This run uses the ASAP7 PDK with modified .lib files. The gates' delay, capacitance and power values were changed, so the results differ from those of the original ASAP7. The other PDK files (.lef, .gds, wire RC) are unchanged.

==> src/rtl/snoop_response_unit_pkg.sv <==
`default_nettype none
// ============================================================================
// Package     : snoop_pkg
// Description : Shared types, bus-operation codes, address-nibble hit
//               patterns and the result-merge helper for the snoop
//               response unit.
// Revision    : 1.0 - initial release
// ============================================================================
package snoop_pkg;

  // Snoop result encoding; 2'b11 is never produced
  typedef enum logic [1:0] {
    NOHIT = 2'b00,
    HIT   = 2'b01,
    HITM  = 2'b10
  } snoop_result_t;

  // Bus operation codes
  localparam int BUS_READ       = 1;
  localparam int BUS_WRITE      = 2;
  localparam int BUS_INVALIDATE = 3;
  localparam int BUS_RWIM       = 4;

  // Address nibbles at which a modelled peer reports a hit
  localparam logic [3:0] HIT_NIB_A  = 4'h2;
  localparam logic [3:0] HIT_NIB_B  = 4'h8;
  localparam logic [3:0] HITM_NIB_A = 4'h4;
  localparam logic [3:0] HITM_NIB_B = 4'hC;

  // Priority merge of two peer answers: HITM beats HIT beats NOHIT
  function automatic snoop_result_t merge(input snoop_result_t a,
                                          input snoop_result_t b);
    if (a == HITM || b == HITM) begin
      return HITM;
    end else if (a == HIT || b == HIT) begin
      return HIT;
    end
    return NOHIT;
  endfunction

endpackage
`default_nettype wire

==> src/rtl/snoop_response_unit_peer_decode.sv <==
`default_nettype none
// ============================================================================
// Module      : snoop_peer_decode
// Description : Combinational answer of one modelled peer cache for a
//               single snoop: address nibble + bus op + enable -> result.
// Revision    : 1.0 - initial release
// ============================================================================
module snoop_peer_decode
  import snoop_pkg::*;
#(
  parameter int OP_WIDTH = 8
) (
  input  logic [3:0]          nibble_i,
  input  logic [OP_WIDTH-1:0] op_i,
  input  logic                enable_i,
  output snoop_result_t       result_o
);

  logic op_snooped;

  // Only reads, invalidates and read-with-intent-to-modify probe the peer;
  // writes and unknown codes always answer NOHIT.
  always_comb begin
    result_o   = NOHIT;
    op_snooped = (op_i == OP_WIDTH'(BUS_READ))       ||
                 (op_i == OP_WIDTH'(BUS_INVALIDATE)) ||
                 (op_i == OP_WIDTH'(BUS_RWIM));
    if (enable_i && op_snooped) begin
      if (nibble_i == HIT_NIB_A || nibble_i == HIT_NIB_B) begin
        result_o = HIT;
      end else if (nibble_i == HITM_NIB_A || nibble_i == HITM_NIB_B) begin
        result_o = HITM;
      end
    end
  end

endmodule
`default_nettype wire

==> src/rtl/snoop_response_unit.sv <==
`default_nettype none
// ============================================================================
// Module      : snoop_response_unit
// Description : Decodes each accepted snoop request across NUM_PEERS
//               modelled peers, queues the merged answer in a FIFO and
//               presents it RESP_LATENCY edges later on a valid/ready port.
// Revision    : 1.0 - initial release
// ============================================================================
module snoop_response_unit
  import snoop_pkg::*;
#(
  parameter int ADDR_WIDTH   = 32,
  parameter int OP_WIDTH     = 8,
  parameter int NUM_PEERS    = 4,
  parameter int FIFO_DEPTH   = 4,
  parameter int RESP_LATENCY = 2
) (
  input  logic                             clk,
  input  logic                             rst_n,
  input  logic                             snoop_enable,
  input  logic [NUM_PEERS-1:0]             peer_mask,
  input  logic                             req_valid,
  output logic                             req_ready,
  input  logic [ADDR_WIDTH-1:0]            req_addr,
  input  logic [OP_WIDTH-1:0]              req_op,
  output logic                             resp_valid,
  input  logic                             resp_ready,
  output logic [ADDR_WIDTH-1:0]            resp_addr,
  output logic [1:0]                       resp_result,
  output logic [2*NUM_PEERS-1:0]           resp_peer_result,
  output logic                             resp_illegal,
  output logic [$clog2(FIFO_DEPTH+1)-1:0]  pending_count
);

  localparam int PTR_W = $clog2(FIFO_DEPTH);
  localparam int CNT_W = $clog2(FIFO_DEPTH + 1);
  localparam int AGE_W = (RESP_LATENCY > 0) ? $clog2(RESP_LATENCY + 1) : 1;
  localparam logic [AGE_W-1:0] AGE_MAX  = AGE_W'(RESP_LATENCY);
  localparam logic [CNT_W-1:0] CNT_FULL = CNT_W'(FIFO_DEPTH);

  // ---------------------------------------------------------------- decode
  snoop_result_t                peer_res [NUM_PEERS];
  snoop_result_t                merged;
  logic [2*NUM_PEERS-1:0]       peer_vec;
  logic                         illegal;

  for (genvar c = 0; c < NUM_PEERS; c++) begin : g_peer
    logic [3:0] nib;
    // Each peer sees the address nibble rotated by its index (4-bit wrap)
    assign nib = req_addr[3:0] + 4'(c);

    snoop_peer_decode #(
      .OP_WIDTH (OP_WIDTH)
    ) u_dec (
      .nibble_i (nib),
      .op_i     (req_op),
      .enable_i (snoop_enable && peer_mask[c]),
      .result_o (peer_res[c])
    );
  end

  // Pack per-peer answers and fold them into one bus result
  always_comb begin
    merged   = NOHIT;
    peer_vec = '0;
    for (int c = 0; c < NUM_PEERS; c++) begin
      peer_vec[2*c +: 2] = peer_res[c];
      merged             = merge(merged, peer_res[c]);
    end
  end

  assign illegal = !((req_op == OP_WIDTH'(BUS_READ))       ||
                     (req_op == OP_WIDTH'(BUS_WRITE))      ||
                     (req_op == OP_WIDTH'(BUS_INVALIDATE)) ||
                     (req_op == OP_WIDTH'(BUS_RWIM)));

  // ------------------------------------------------------------------ FIFO
  logic [ADDR_WIDTH-1:0]  addr_q [FIFO_DEPTH];
  logic [1:0]             res_q  [FIFO_DEPTH];
  logic [2*NUM_PEERS-1:0] peer_q [FIFO_DEPTH];
  logic                   ill_q  [FIFO_DEPTH];
  logic [AGE_W-1:0]       age_q  [FIFO_DEPTH];

  logic [PTR_W-1:0] wr_ptr_q, wr_ptr_d;
  logic [PTR_W-1:0] rd_ptr_q, rd_ptr_d;
  logic [CNT_W-1:0] count_q,  count_d;
  logic             push, pop;

  assign req_ready  = (count_q != CNT_FULL);
  assign push       = req_valid && req_ready;
  assign resp_valid = (count_q != '0) && (age_q[rd_ptr_q] == AGE_MAX);
  assign pop        = resp_valid && resp_ready;

  // Next-state for pointers and occupancy; pointers wrap at power-of-two depth
  always_comb begin
    wr_ptr_d = wr_ptr_q;
    rd_ptr_d = rd_ptr_q;
    count_d  = count_q;
    if (push) begin
      wr_ptr_d = wr_ptr_q + PTR_W'(1);
    end
    if (pop) begin
      rd_ptr_d = rd_ptr_q + PTR_W'(1);
    end
    case ({push, pop})
      2'b10:   count_d = count_q + CNT_W'(1);
      2'b01:   count_d = count_q - CNT_W'(1);
      default: count_d = count_q;
    endcase
  end

  // Pointer and occupancy registers
  always_ff @(posedge clk or negedge rst_n) begin
    if (!rst_n) begin
      wr_ptr_q <= '0;
      rd_ptr_q <= '0;
      count_q  <= '0;
    end else begin
      wr_ptr_q <= wr_ptr_d;
      rd_ptr_q <= rd_ptr_d;
      count_q  <= count_d;
    end
  end

  // Entry ages: cleared on write, otherwise count up to the latency and hold
  always_ff @(posedge clk or negedge rst_n) begin
    if (!rst_n) begin
      for (int i = 0; i < FIFO_DEPTH; i++) begin
        age_q[i] <= '0;
      end
    end else begin
      for (int i = 0; i < FIFO_DEPTH; i++) begin
        if (push && (wr_ptr_q == PTR_W'(i))) begin
          age_q[i] <= '0;
        end else if (age_q[i] < AGE_MAX) begin
          age_q[i] <= age_q[i] + AGE_W'(1);
        end
      end
    end
  end

  // Payload storage; needs no reset because outputs are gated by resp_valid
  always_ff @(posedge clk) begin
    if (push) begin
      addr_q[wr_ptr_q] <= req_addr;
      res_q[wr_ptr_q]  <= merged;
      peer_q[wr_ptr_q] <= peer_vec;
      ill_q[wr_ptr_q]  <= illegal;
    end
  end

  // Head outputs read as zero whenever no response is presented
  assign resp_addr        = resp_valid ? addr_q[rd_ptr_q] : '0;
  assign resp_result      = resp_valid ? res_q[rd_ptr_q]  : 2'b00;
  assign resp_peer_result = resp_valid ? peer_q[rd_ptr_q] : '0;
  assign resp_illegal     = resp_valid ? ill_q[rd_ptr_q]  : 1'b0;
  assign pending_count    = count_q;

endmodule
`default_nettype wire

==> config.mk <==
export PLATFORM = asap7
export DESIGN_NAME = snoop_response_unit
export DESIGN_NICKNAME = d
export VERILOG_FILES = /design/src/rtl/snoop_response_unit_pkg.sv /design/src/rtl/snoop_response_unit_peer_decode.sv /design/src/rtl/snoop_response_unit.sv
export SDC_FILE = /design/constraint.sdc
export NUM_CORES = 1
export LEC_CHECK = 0
export CORE_ASPECT_RATIO = 2
export CORE_MARGIN = 2
export CORE_UTILIZATION = 35
export CORNER = TC
export DETAILED_ROUTE_END_ITERATION = 12
export DONT_BUFFER_PORTS = 1
export GPL_ROUTABILITY_DRIVEN = 0
export SLEW_MARGIN = 10
export SYNTH_ARGS = -nofsm -noshare
export SYNTH_HDL_FRONTEND = slang
export SYNTH_SLANG_ARGS = --single-unit
export TC_NLDM_LIB_FILES = /design/modified/asap7sc7p5t_AO_RVT_TT_nldm_211120.lib /design/modified/asap7sc7p5t_INVBUF_RVT_TT_nldm_220122.lib /design/modified/asap7sc7p5t_OA_RVT_TT_nldm_211120.lib /design/modified/asap7sc7p5t_SIMPLE_RVT_TT_nldm_211120.lib /design/modified/asap7sc7p5t_SEQ_RVT_TT_nldm_220123.lib
==> constraint.sdc <==
# times in ps, capacitances in fF
create_clock -name clk -period 700 [get_ports clk]
set_input_delay 175 -clock clk [delete_from_list [all_inputs] [get_ports clk]]
set_output_delay 175 -clock clk [all_outputs]
set_load 3 [all_outputs]
==> asap7_excerpts/config.mk <==
# From asap7/config.mk (excerpt)
# A value set with ?= is a default, which the design's own settings replace.
export DONT_USE_CELLS          = *x1p*_ASAP7* *xp*_ASAP7*
export DONT_USE_CELLS          += SDF* ICG*
export MIN_ROUTING_LAYER       ?= M2
export MIN_CLK_ROUTING_LAYER   ?= M4
export MAX_ROUTING_LAYER       ?= M7
==> asap7_excerpts/tech.lef <==
# From asap7/lef/asap7_tech_1x_201209.lef (excerpt)
LAYER M2
  TYPE ROUTING ;
  DIRECTION HORIZONTAL ;
  WIDTH 0.018 ;
  PITCH 0.045 0.036 ;
END M2
LAYER M3
  TYPE ROUTING ;
  DIRECTION VERTICAL ;
  PITCH 0.036 ;
  WIDTH 0.018 ;
END M3
LAYER M4
  TYPE ROUTING ;
  DIRECTION HORIZONTAL ;
  PITCH 0.048 ;
  WIDTH 0.024 ;
END M4
LAYER M5
  TYPE ROUTING ;
  DIRECTION VERTICAL ;
  PITCH 0.048 ;
  WIDTH 0.024 ;
END M5
LAYER M6
  TYPE ROUTING ;
  DIRECTION HORIZONTAL ;
  PITCH 0.064 ;
  WIDTH 0.032 ;
END M6
LAYER M7
  TYPE ROUTING ;
  DIRECTION VERTICAL ;
  PITCH 0.064 ;
  WIDTH 0.032 ;
  TYPE ROUTING ;
  DIRECTION VERTICAL ;
END M7
# From asap7/lef/asap7sc7p5t_28_R_1x_220121a.lef (excerpt)
SITE asap7sc7p5t
  CLASS CORE ;
  SIZE 0.054 BY 0.270 ;
END asap7sc7p5t
==> asap7_excerpts/setRC.tcl <==
# From asap7/setRC.tcl (excerpt)
# kohm/um and fF/um, for estimates until the routed wires are extracted.
set_layer_rc -layer M2 -resistance 4.62311E-02 -capacitance 1.84542E-01
set_layer_rc -layer M3 -resistance 3.63251E-02 -capacitance 1.53955E-01
set_layer_rc -layer M4 -resistance 2.03083E-02 -capacitance 1.89434E-01
set_layer_rc -layer M5 -resistance 1.93005E-02 -capacitance 1.71593E-01
set_layer_rc -layer M6 -resistance 1.18619E-02 -capacitance 1.76146E-01
set_layer_rc -layer M7 -resistance 1.25311E-02 -capacitance 1.47030E-01
set_wire_rc -signal -resistance 3.23151E-02 -capacitance 1.73323E-01
set_wire_rc -clock -resistance 5.13971E-02 -capacitance 1.44549E-01
==> asap7_excerpts/modified/cells.lib <==
/* modified .lib: these are not the original PDK's values */
/* Excerpt of the modified library that the flow read. It holds, for a selection of cell families,
   the type with the most total area after synthesis. It also covers part of the worst setup path
   after synthesis. Delay tables are given for some arcs of that path, cut to the rows and columns
   near its slews and loads. Of an arc's conditions, only those that set its delay on the path are
   kept. The other tables are samples, cut to their first index points. Units and nominal
   conditions, the same in each file, are given once. Everything else is left out. */
/* /design/modified/asap7sc7p5t_AO_RVT_TT_nldm_211120.lib (modified) */
library (asap7sc7p5t_AO_RVT_TT_nldm_211120) {
  delay_model : table_lookup;
  capacitive_load_unit (1,ff);
  leakage_power_unit : "1pW";
  time_unit : "1ps";
  voltage_unit : "1V";
  input_threshold_pct_fall : 50;
  input_threshold_pct_rise : 50;
  nom_voltage : 0.7;
  output_threshold_pct_fall : 50;
  output_threshold_pct_rise : 50;
  slew_lower_threshold_pct_fall : 10;
  slew_lower_threshold_pct_rise : 10;
  slew_upper_threshold_pct_fall : 90;
  slew_upper_threshold_pct_rise : 90;
  lu_table_template (delay_template_7x7_x1) {
    variable_1 : input_net_transition;
    variable_2 : total_output_net_capacitance;
  }
  power_lut_template (power_template_7x7_x1) {
    variable_1 : input_transition_time;
    variable_2 : total_output_net_capacitance;
  }
  cell (AO21x1_ASAP7_75t_R) {
    area : 0.08748;
    leakage_power () {
      value : 165.013;
    }
    pin (Y) {
      direction : output;
      function : "(A1 * A2) + (B)";
      timing () {
        related_pin : "A1";
        timing_sense : positive_unate;
        timing_type : combinational;
        cell_rise (delay_template_7x7_x1) {
          index_1 ("5, 10, 20");
          index_2 ("0.72, 1.44");
          values ( \
            "19.5211, 23.3525", \
            "20.8182, 24.6478", \
            "23.2008, 27.0345" \
          );
        }
      }
      internal_power () {
        related_pin : "B";
        when : "(!A1 * !A2)";
        rise_power (power_template_7x7_x1) {
          index_1 ("5, 10, 20");
          index_2 ("0.72, 1.44, 2.88");
          values ( \
            "0.157672, 0.163997, 0.169174", \
            "0.151183, 0.15715, 0.162518", \
            "0.144824, 0.149853, 0.156627" \
          );
        }
      }
    }
    pin (A1) {
      direction : input;
      capacitance : 0.606067;
    }
    pin (A2) {
      direction : input;
      capacitance : 0.621322;
    }
    pin (B) {
      direction : input;
      capacitance : 0.622103;
    }
  }
}
/* /design/modified/asap7sc7p5t_INVBUF_RVT_TT_nldm_220122.lib (modified) */
library (asap7sc7p5t_INVBUF_RVT_TT_nldm_211120) {
  lu_table_template (delay_template_7x7_x1) {
    variable_1 : input_net_transition;
    variable_2 : total_output_net_capacitance;
  }
  cell (BUFx2_ASAP7_75t_R) {
    area : 0.0729;
    leakage_power () {
      value : 212.825;
    }
    pin (Y) {
      direction : output;
      function : "A";
      timing () {
        related_pin : "A";
        timing_sense : positive_unate;
        timing_type : combinational;
        cell_rise (delay_template_7x7_x1) {
          index_1 ("20, 40, 80");
          index_2 ("2.88, 5.76");
          values ( \
            "25.0047, 30.9044", \
            "30.4192, 36.3804", \
            "37.7182, 43.7227" \
          );
        }
      }
    }
    pin (A) {
      direction : input;
      capacitance : 0.673192;
    }
  }
  cell (INVx1_ASAP7_75t_R) {
    area : 0.04374;
    leakage_power () {
      value : 53.7167;
    }
    pin (Y) {
      direction : output;
      function : "!A";
    }
    pin (A) {
      direction : input;
      capacitance : 0.818305;
    }
  }
  cell (INVx2_ASAP7_75t_R) {
    area : 0.05832;
    pin (Y) {
      direction : output;
      function : "!A";
      timing () {
        related_pin : "A";
        timing_sense : negative_unate;
        timing_type : combinational;
        cell_fall (delay_template_7x7_x1) {
          index_1 ("40, 80, 160");
          index_2 ("2.88, 5.76");
          values ( \
            "16.411, 23.0199", \
            "21.7608, 31.0085", \
            "28.6304, 41.2377" \
          );
        }
      }
    }
    pin (A) {
      direction : input;
      capacitance : 1.57451;
    }
  }
}
/* /design/modified/asap7sc7p5t_OA_RVT_TT_nldm_211120.lib (modified) */
library (asap7sc7p5t_OA_RVT_TT_nldm_211120) {
  lu_table_template (delay_template_7x7_x1) {
    variable_1 : input_net_transition;
    variable_2 : total_output_net_capacitance;
  }
  power_lut_template (power_template_7x7_x1) {
    variable_1 : input_transition_time;
    variable_2 : total_output_net_capacitance;
  }
  cell (OA211x2_ASAP7_75t_R) {
    area : 0.11664;
    leakage_power () {
      value : 272.527;
    }
    pin (Y) {
      direction : output;
      function : "(A1 * B * C) + (A2 * B * C)";
      timing () {
        related_pin : "C";
        timing_sense : positive_unate;
        timing_type : combinational;
        when : "(A1 * A2 * B)";
        cell_fall (delay_template_7x7_x1) {
          index_1 ("20, 40");
          index_2 ("1.44, 2.88");
          values ( \
            "34.1042, 37.4043", \
            "40.3169, 43.6121" \
          );
        }
      }
      internal_power () {
        related_pin : "C";
        when : "(!A1 * A2 * B)";
        rise_power (power_template_7x7_x1) {
          index_1 ("5, 10, 20");
          index_2 ("1.44, 2.88, 5.76");
          values ( \
            "0.244484, 0.252515, 0.262775", \
            "0.241924, 0.250135, 0.2611", \
            "0.2401, 0.247682, 0.257988" \
          );
        }
      }
    }
    pin (A1) {
      direction : input;
      capacitance : 0.483211;
    }
    pin (A2) {
      direction : input;
      capacitance : 0.511739;
    }
    pin (B) {
      direction : input;
      capacitance : 0.389874;
    }
    pin (C) {
      direction : input;
      capacitance : 0.400409;
    }
  }
  cell (OA21x2_ASAP7_75t_R) {
    area : 0.10206;
    pin (Y) {
      direction : output;
      function : "(A1 * B) + (A2 * B)";
      timing () {
        related_pin : "B";
        timing_sense : positive_unate;
        timing_type : combinational;
        when : "(A1 * !A2)";
        cell_rise (delay_template_7x7_x1) {
          index_1 ("20, 40");
          index_2 ("2.88, 5.76");
          values ( \
            "23.411, 28.58", \
            "26.738, 31.9522" \
          );
        }
      }
    }
    pin (A1) {
      direction : input;
      capacitance : 0.549137;
    }
    pin (A2) {
      direction : input;
      capacitance : 0.579042;
    }
    pin (B) {
      direction : input;
      capacitance : 0.566927;
    }
  }
}
/* /design/modified/asap7sc7p5t_SIMPLE_RVT_TT_nldm_211120.lib (modified) */
library (asap7sc7p5t_SIMPLE_RVT_TT_nldm_211120) {
  lu_table_template (delay_template_7x7_x1) {
    variable_1 : input_net_transition;
    variable_2 : total_output_net_capacitance;
  }
  cell (AND2x2_ASAP7_75t_R) {
    area : 0.08748;
    leakage_power () {
      value : 248.645;
    }
    pin (Y) {
      direction : output;
      function : "(A * B)";
      timing () {
        related_pin : "A";
        timing_sense : positive_unate;
        timing_type : combinational;
        cell_rise (delay_template_7x7_x1) {
          index_1 ("5, 10, 20");
          index_2 ("1.44, 2.88, 5.76");
          values ( \
            "17.8557, 21.1482, 26.8688", \
            "18.9687, 22.2513, 27.9939", \
            "21.09, 24.367, 30.0949" \
          );
        }
      }
    }
    pin (A) {
      direction : input;
      capacitance : 0.449493;
    }
    pin (B) {
      direction : input;
      capacitance : 0.489479;
    }
  }
  cell (NAND2x1_ASAP7_75t_R) {
    area : 0.08748;
    leakage_power () {
      value : 156.925;
    }
    pin (Y) {
      direction : output;
      function : "(!A) + (!B)";
      timing () {
        related_pin : "A";
        timing_sense : negative_unate;
        timing_type : combinational;
        cell_rise (delay_template_7x7_x1) {
          index_1 ("5, 10, 20");
          index_2 ("0.72, 1.44, 2.88");
          values ( \
            "9.44316, 12.1406, 17.4017", \
            "11.0042, 13.7901, 19.0337", \
            "14.3331, 17.0666, 22.3752" \
          );
        }
      }
    }
    pin (A) {
      direction : input;
      capacitance : 1.04959;
    }
    pin (B) {
      direction : input;
      capacitance : 1.04975;
    }
  }
  cell (NOR2x1_ASAP7_75t_R) {
    area : 0.08748;
    leakage_power () {
      value : 70.574;
    }
    pin (Y) {
      direction : output;
      function : "(!A * !B)";
    }
    pin (A) {
      direction : input;
      capacitance : 1.1015;
    }
    pin (B) {
      direction : input;
      capacitance : 1.1189;
    }
  }
  cell (NOR3x2_ASAP7_75t_R) {
    area : 0.2916;
    pin (Y) {
      direction : output;
      function : "(!A * !B * !C)";
      timing () {
        related_pin : "C";
        timing_sense : negative_unate;
        timing_type : combinational;
        cell_rise (delay_template_7x7_x1) {
          index_1 ("40, 80, 160");
          index_2 ("2.88, 5.76, 11.52");
          values ( \
            "24.2706, 31.1366, 43.7751", \
            "29.0886, 37.0679, 51.1651", \
            "34.5416, 44.5886, 61.5746" \
          );
        }
      }
    }
    pin (A) {
      direction : input;
      capacitance : 2.92914;
    }
    pin (B) {
      direction : input;
      capacitance : 2.86455;
    }
    pin (C) {
      direction : input;
      capacitance : 2.64251;
    }
  }
  cell (OR3x1_ASAP7_75t_R) {
    area : 0.08748;
    leakage_power () {
      value : 84.9564;
    }
    pin (Y) {
      direction : output;
      function : "(A) + (B) + (C)";
      timing () {
        related_pin : "C";
        timing_sense : positive_unate;
        timing_type : combinational;
        cell_fall (delay_template_7x7_x1) {
          index_1 ("10, 20");
          index_2 ("1.44, 2.88, 5.76, 11.52");
          values ( \
            "38.8783, 45.959, 58.1714, 80.9423", \
            "41.3576, 48.4091, 60.6613, 83.4321" \
          );
        }
      }
    }
    pin (A) {
      direction : input;
      capacitance : 0.834028;
    }
    pin (B) {
      direction : input;
      capacitance : 0.779817;
    }
    pin (C) {
      direction : input;
      capacitance : 0.780221;
    }
  }
  cell (TIEHIx1_ASAP7_75t_R) {
    area : 0.04374;
    leakage_power () {
      value : 0.727771;
    }
    pin (H) {
      direction : output;
      function : "1";
    }
  }
  cell (XNOR2x2_ASAP7_75t_R) {
    area : 0.16038;
    leakage_power () {
      value : 189.23;
    }
    pin (Y) {
      direction : output;
      function : "(A * B) + (!A * !B)";
      timing () {
        related_pin : "A";
        timing_sense : positive_unate;
        timing_type : combinational;
        when : "B";
        cell_rise (delay_template_7x7_x1) {
          index_1 ("5, 10, 20");
          index_2 ("1.44, 2.88, 5.76");
          values ( \
            "25.0254, 29.2488, 36.5017", \
            "26.3449, 30.5677, 37.8221", \
            "28.914, 33.1229, 40.3502" \
          );
        }
      }
    }
    pin (A) {
      direction : input;
      capacitance : 0.894843;
    }
    pin (B) {
      direction : input;
      capacitance : 0.86512;
    }
  }
}
/* /design/modified/asap7sc7p5t_SEQ_RVT_TT_nldm_220123.lib (modified) */
library (asap7sc7p5t_SEQ_RVT_TT_nldm_220123) {
  lu_table_template (delay_template_7x7) {
    variable_1 : input_net_transition;
    variable_2 : total_output_net_capacitance;
  }
  power_lut_template (passive_power_template_7x1) {
    variable_1 : input_transition_time;
  }
  cell (DFFASRHQNx1_ASAP7_75t_R) {
    area : 0.37908;
    pin (QN) {
      direction : output;
      function : "IQN";
      timing () {
        related_pin : "CLK";
        timing_sense : non_unate;
        timing_type : rising_edge;
        cell_rise (delay_template_7x7) {
          index_1 ("5, 10");
          index_2 ("0.72, 1.44, 2.88");
          values ( \
            "61.0303, 67.2024, 77.3519", \
            "63.0827, 69.2528, 79.4092" \
          );
        }
      }
    }
    pin (CLK) {
      direction : input;
      capacitance : 0.523076;
    }
    pin (D) {
      direction : input;
      capacitance : 0.634697;
    }
    pin (RESETN) {
      direction : input;
      capacitance : 0.835963;
    }
    pin (SETN) {
      direction : input;
      capacitance : 1.21978;
    }
    ff (IQN,IQNN) {
      clear : "!SETN";
      clocked_on : "CLK";
      next_state : "!D";
      preset : "!RESETN";
    }
  }
  cell (DFFHQNx1_ASAP7_75t_R) {
    area : 0.2916;
    leakage_power () {
      value : 204.466;
    }
    pin (QN) {
      direction : output;
      function : "IQN";
    }
    pin (CLK) {
      direction : input;
      capacitance : 0.536452;
      internal_power () {
        when : "(!D * !QN)";
        fall_power (passive_power_template_7x1) {
          index_1 ("5, 10, 20");
          values ( \
            "0.608267, 0.604629, 0.598376" \
          );
        }
      }
    }
    pin (D) {
      direction : input;
      capacitance : 0.631469;
    }
    ff (IQN,IQNN) {
      clocked_on : "CLK";
      next_state : "!D";
    }
  }
}
The following results are with the modified .lib, not the original.
# Yosys cells after proc, flatten, opt, wreduce, memory -nomap -nowiden
# Memories as Yosys holds them, arrays and structs flattened.
# Cells that the tools add are included.
[totals]
ff_bits = 15
mem_bits_rw = 172
mem_bits_ro = 0
mem_count = 4
latch_bits = 0
in_bits = 49
[mem_list]
columns = ["memory", "words", "width", "rd", "rd_clocked_by_memory_dff", "wr", "line_no", "rtl"]
rows = [
  ["addr_q", 4, 32, 1, 0, 1, "snoop_response_unit.sv:78", "logic [ADDR_WIDTH-1:0] addr_q [FIFO_DEPTH];"],
  ["peer_q", 4, 8, 1, 0, 1, "snoop_response_unit.sv:80", "logic [2*NUM_PEERS-1:0] peer_q [FIFO_DEPTH];"],
  ["res_q", 4, 2, 1, 0, 1, "snoop_response_unit.sv:79", "logic [1:0] res_q [FIFO_DEPTH];"],
  ["ill_q", 4, 1, 1, 0, 1, "snoop_response_unit.sv:81", "logic ill_q [FIFO_DEPTH];"],
]
[op_classes]
shift = 0
n_eq_ne = 41
n_addsub = 11
mux = 50
n_bitwise = 1
n_reduce_logical = 42
n_div = 0
n_lt_le_gt_ge = 5
multipliers = 0
[op_table]
columns = ["operator", "n"]
rows = [
  ["$mux W2", 35],
  ["$eq A4 B4 Y1 const B", 8],
  ["$mux W32", 1],
  ["$eq A2 B2 Y1 const B", 11],
  ["$logic_or A1 B1 Y1", 19],
  ["$eq A2 B1 Y1 const B", 9],
  ["$eq A4 B2 Y1 const B", 4],
  ["$eq A4 B3 Y1 const B", 4],
  ["$eq A8 B2 Y1 const B", 2],
  ["$logic_and A1 B1 Y1", 15],
  ["$add A2 B1 Y2 const B", 6],
  ["$mux W1", 11],
  ["$reduce_bool A2 Y1", 5],
  ["$add A4 B2 Y4 const B", 2],
  ["$eq A8 B1 Y1 const B", 1],
  ["$eq A8 B3 Y1 const B", 1],
  ["$lt A2 B2 Y1 const B", 4],
  ["$mux W8", 1],
  ["$pmux W3 S2", 1],
  ["$add A4 B1 Y4 const B", 1],
  ["$bmux W2 S2", 1],
  ["$add A3 B1 Y3 const B", 1],
  ["$ge A3 B3 Y1 const B", 1],
  ["$ne A3 B3 Y1 const B", 1],
  ["other kinds (5)", 5],
]

# Longest topological paths before layout
[logic_depth]
ltp_word = 24
mapped_depth = 7
mapped_depth_nobuf = 5

# Hierarchy
# A second synthesis with hierarchy kept.
[unflattened]
hier_cells = 1061
hier_area_um2 = 134.573
[modules_own_cells]
columns = ["mod", "instances", "cells_each", "seq_area_each_um2", "area_per_inst_um2"]
rows = [
  ["snoop_response_unit", 1, 1005, 55.841, 129.558],
  ["snoop_peer_decode", 4, 14, 0.000, 1.254],
]

# Least setup slack after synthesis
# No wires, ideal clock.
[synth_timing]
path_type = "register -> output"
from = "register rd_ptr_q[1]"
to = "output port resp_addr[0]"
setup_slack_ps = 246.9
path_stages_with_launch = 7
t_arrival_ps = 278.1
required_time_ps = 525.0
path_cell_list = "DFFASRHQNx1 -> INVx2 -> OA211x2 -> OR3x1 -> NOR3x2 -> BUFx2 -> OA21x2"
[synth_between]
elab_chain_len = 7
[synth_rtl]
columns = ["element", "line_no", "rtl"]
rows = [
  ["from (decl)", "snoop_response_unit.sv:85", "logic [PTR_W-1:0] rd_ptr_q, rd_ptr_d;"],
  ["from (signal assigned)", "snoop_response_unit.sv:120", "rd_ptr_q <= rd_ptr_d;"],
  ["$not A2 Y3 (implied by the code)", "snoop_response_unit.sv:91", "assign resp_valid = (count_q != '0) && (age_q[rd_ptr_q] == AGE_MAX);"],
  ["$bmux W2 S2", "snoop_response_unit.sv:91", ""],
  ["$mux W2 (implied by the code) (2 in a row)", "snoop_response_unit.sv:91", ""],
  ["$eq A2 B2 Y1", "snoop_response_unit.sv:91", ""],
  ["$logic_and A1 B1 Y1", "snoop_response_unit.sv:91", ""],
  ["$mux W32 (*)", "snoop_response_unit.sv:153", "assign resp_addr = resp_valid ? addr_q[rd_ptr_q] : '0;"],
  ["to (decl)", "snoop_response_unit.sv:28", "output logic [ADDR_WIDTH-1:0] resp_addr,"],
]
# Mark *: on every way between the ends. The rest lies on a longest branch, timed or not. The select of a mux whose other input is x is not followed.

# Worst setup path in the final report
[layout_timing]
from = "register rd_ptr_q[0]"
to = "output port resp_addr[4]"
[layout_between]
elab_chain_len = 7
[layout_rtl]
columns = ["element", "line_no", "rtl"]
rows = [
  ["$not A2 Y3 (implied by the code)", "snoop_response_unit.sv:91", ""],
  ["$bmux W2 S2", "snoop_response_unit.sv:91", ""],
  ["$mux W2 (implied by the code) (2 in a row)", "snoop_response_unit.sv:91", ""],
  ["$eq A2 B2 Y1", "snoop_response_unit.sv:91", ""],
  ["$logic_and A1 B1 Y1", "snoop_response_unit.sv:91", ""],
  ["named net resp_valid", "snoop_response_unit.sv:26", "output logic resp_valid,"],
  ["$mux W32", "snoop_response_unit.sv:153", ""],
]
# The timed path passes the listed nets, and every way through them passes these cells. The select of a mux whose other input is x is not followed.

# The excerpt's cells in the synthesized netlist
[synth_cell_usage]
columns = ["cell", "n", "total_area_um2"]
rows = [
  ["DFFHQNx1", 172, 50.155],
  ["AO21x1", 163, 14.259],
  ["OA211x2", 90, 10.498],
  ["AND2x2", 96, 8.398],
  ["NAND2x1", 94, 8.223],
  ["NOR2x1", 90, 7.873],
  ["DFFASRHQNx1", 15, 5.686],
  ["OA21x2", 50, 5.103],
  ["INVx1", 103, 4.505],
  ["BUFx2", 57, 4.155],
  ["XNOR2x2", 8, 1.283],
  ["OR3x1", 5, 0.437],
  ["NOR3x2", 1, 0.292],
  ["INVx2", 1, 0.058],
  ["TIEHIx1", 1, 0.044],
  ["other types (19)", 67, 7.232],
  ["all cells", 1013, 128.202],
]

# Slew, load and delay along the worst setup path after synthesis
# No wires, ideal clock.
[synth_path_start]
path_type = "register -> output"
launch_clk_at_ps = 0.0
[synth_arcs]
columns = ["cell", "pins", "edge_in_out", "input_slew_ps", "fanout", "output_load_fF", "cell_delay_ps"]
rows = [
  ["DFFASRHQNx1", "CLK->QN", "rise->rise", 0.0, 2, 2.25, 70.8],
  ["INVx2", "A->Y", "rise->fall", 40.0, 9, 4.65, 20.5],
  ["OA211x2", "C->Y", "fall->fall", 23.0, 2, 2.14, 36.6],
  ["OR3x1", "C->Y", "fall->fall", 14.6, 5, 5.62, 58.7],
  ["NOR3x2", "C->Y", "fall->rise", 51.8, 8, 5.08, 31.2],
  ["BUFx2", "A->Y", "rise->rise", 36.5, 10, 5.67, 35.2],
  ["OA21x2", "B->Y", "rise->rise", 28.4, 1, 3.00, 25.0],
]
[synth_path_end]
t_arrival_ps = 278.1
required_time_ps = 525.0
setup_slack_ps = 246.9

The following results are with the modified .lib, not the original.
==> metrics.txt <==
outcome=complete, but fails checks; failing checks=max-slew violations; antenna viol nets, final=0; WS Path Type=flip-flop to primary output; gr ovfl total=0; Seq/Total Area, Yosys=43.6%; synthesis-to-finish area growth=7.80%; M2 wire length=1050 um; DRT Pass-1 Iters=4; R2R depth=6; post-synthesis register bit count=187; Leak Pwr=0.148 uW; largest net degree at the start of global routing=158; CP bufs+invs=2; CTS H-tree lvls=4; main area contributors after synthesis=DFFHQNx1 (39%), AO21x1 (11%), OA211x2 (8.2%), AND2x2 (6.6%), NAND2x1 (6.4%); synthesized area=128 um2; ratio of total power to cell area=14,900 nW/um2; Tcrit/Tclk final=95.5%; die span in x=17.5 um; fillers=1,743; Yosys cell types=34; port bufs=0; diodes inserted=0; DR iter-0 viols=178; CP Depth=6; M4 wire length=226 um; first-pass GRT wire length=4070 um; Yosys warnings=1; number of CTS-inserted buffers=17; hold_buf cts=0; post-synth top area share=39.1%; critical path arrival=493 ps; Detailed Route WL=2680 um; Nets=1,034; final hold violations=0; RSZ-0062 raised after global routing=no; Final Non-Filler Cells=1,196; die height=31.1 um; Worst EP required=525 ps; vias=8,097; Synth Instances=1,013; maximum vdd drop=4770 uV; clk slew on worst S/H paths=17 ps; Clock Path Buffers=2; Crit path largest cell delay=97 ps; setup TNS=0 ps; Initial Utilization=35.7%; DP HPWL=1740 um; internal reg-to-reg setup slack=281 ps; Avg WL per Cell=2.24 um; M3 wire length=1340 um; CP endpoint=resp_addr[4]; Critical Path End Type=primary output; crit-path max FO=44; I/O Pins=97; vias in the first global route=7,486; clk_skew=8.53 ps; Rel. slew slack=-8.70%; reg2reg start=pending_count[0]; Tmin final=668 ps; setup ws final=31.8 ps; syn avg cell area=0.127 um2; crit path max-delay cell type=NOR3x2; Largest delay share family, worst path=simple AND/OR/NAND/NOR gates; DP Worst Slack=116 ps; vias per std cell=6.77; Die ar.=545 um2; Max Cap Viol=0; Worst-Margin Slew=348 ps; postcts setup bufs=0; Worst Hold Class=input pin to asynchronous set/reset pin; later-pin clock latency in the skew report=88 ps; GRT Total Usage=5.97%; Critical Path Source Type=flip-flop; Remaining DRCs=0; Clock Sinks=187; top achievable clock speed=1.50 GHz; pins over their slew limit=42; Setup-failing EPs final=0; reg2reg end=addr_q[2][16]; CP Launch Point=rd_ptr_q[0]; total core area=359 um2; hold slack final=55.7 ps; crit-path cells=BUFx3 -> INVx1 -> OA211x2 -> OR3x2 -> NOR3x2 -> OA21x2; # resized after CTS=0; share of cells above drive strength 1=31.3%; CTS root buf=BUFx8; cell row count=99; CTS tree=built; Inst Count DP=1,164; largest area contributor in the netlist=DFFHQNx1
## layer usage
metal | share of wire [%] | global-route usage (%)
M7 | 0 | 0
M6 | 0 | 0
M5 | 2.8 | 1.91
M4 | 8.4 | 2.38
M3 | 50 | 12.4
M2 | 39 | 12.4
## worst min path at each step
stage,from,endpoint,slack (ps)
2_1_floorplan,ill_q[3],ill_q[3],70
3_3_place_gp,ill_q[1],ill_q[1],71
3_5_place_dp,ill_q[1],ill_q[1],71
4_1_cts,rst_n,age_q[1],50
5_1_grt,rst_n,age_q[0],48
6_report,rst_n,age_q[0],56
## stage by stage
step | cell area (um2) | util, % | total power (uW)
after floorplan | 129 | - | 1570
after global placement | 130 | 36.2 | 1630
after detailed placement | 130 | 36.2 | 1630
after CTS | 138 | 38.4 | 2070
after global routing | 138 | 38.5 | 2130
final | 138 | 38.5 | 2060
## worst register-to-register path: stages (launching register included)
cell and delay [ps]:
DFFASRHQNx1 100, NAND2x1 32, OA21x2 29, AND3x1 95, BUFx6f 56, NOR2x1 65, AO21x1 31
## cells by family after synthesis
kind of cell / share of synthesized area [%]
other: 0.0341
AO/OA/AOI/OAI: 25.2
XOR/XNOR: 1.25
buffers and inverters: 7.90
AND/OR/NAND/NOR: 22.0
flip-flops: 43.6
## area by class of cell
class,instances,area [um2],area share (%)
Multi-Input combinational cell,649,62.2,45.0
Sequential cell,187,55.8,40.4
Tap cell,198,5.77,4.18
Clock buffer,17,5.31,3.84
Inverter,105,4.64,3.35
Clock inverter,15,2.62,1.90
Timing Repair Buffer,10,1.17,0.844
Tie cell,15,0.656,0.475
## power breakdown
part           switching, uW  internal, uW  leakage (uW)
clock                    174           268        0.0153
combinational            432           526        0.0960
sequential              84.7           576        0.0371
## sequential cells by signal, summed over array words and instances, names as in the netlist
register       flops
addr_q           128
peer_q            32
age_q              8
res_q              8
ill_q              4
pending_count      3
rd_ptr_q           2
wr_ptr_q           2
## cells in the mapped netlist (all sizes together)
cell       number
AND2           97
AND3           10
AND4            6
AO21          175
AO221           1
AO33            1
AOI21           5
AOI211          1
BUF            71
DFFASRHQN      15
DFFHQN        172
INV           105
NAND2          94
NAND3           1
NOR2           90
NOR3            3
OA21           50
OA211          90
OA31            1
OR2             3
OR3             7
OR4             3
OR5             1
TIEHI           1
XNOR2           8
XOR2            2
## cell usage in the layout (no fill, tap or decap), types with 3 or more instances in the layout
master	Yosys	layout
BUFx3	12	6
AOI21x1	5	5
OA21x2	50	50
DFFASRHQNx1	15	15
NOR2x1	90	90
INVx4	0	3
AND4x1	6	6
INVx3	1	3
BUFx6f	2	3
OA211x2	90	90
AO21x2	12	12
OR3x2	2	3
OR2x2	3	3
INVx6	0	3
DFFHQNx1	172	172
INVx1	103	103
XNOR2x2	8	8
TIEHIx1	1	15
OR4x1	3	3
AO21x1	163	163
AND3x1	10	10
OR3x1	5	4
AND2x2	96	96
NAND2x1	94	94
BUFx16f	0	16
(Power assumes the default switching activity.)
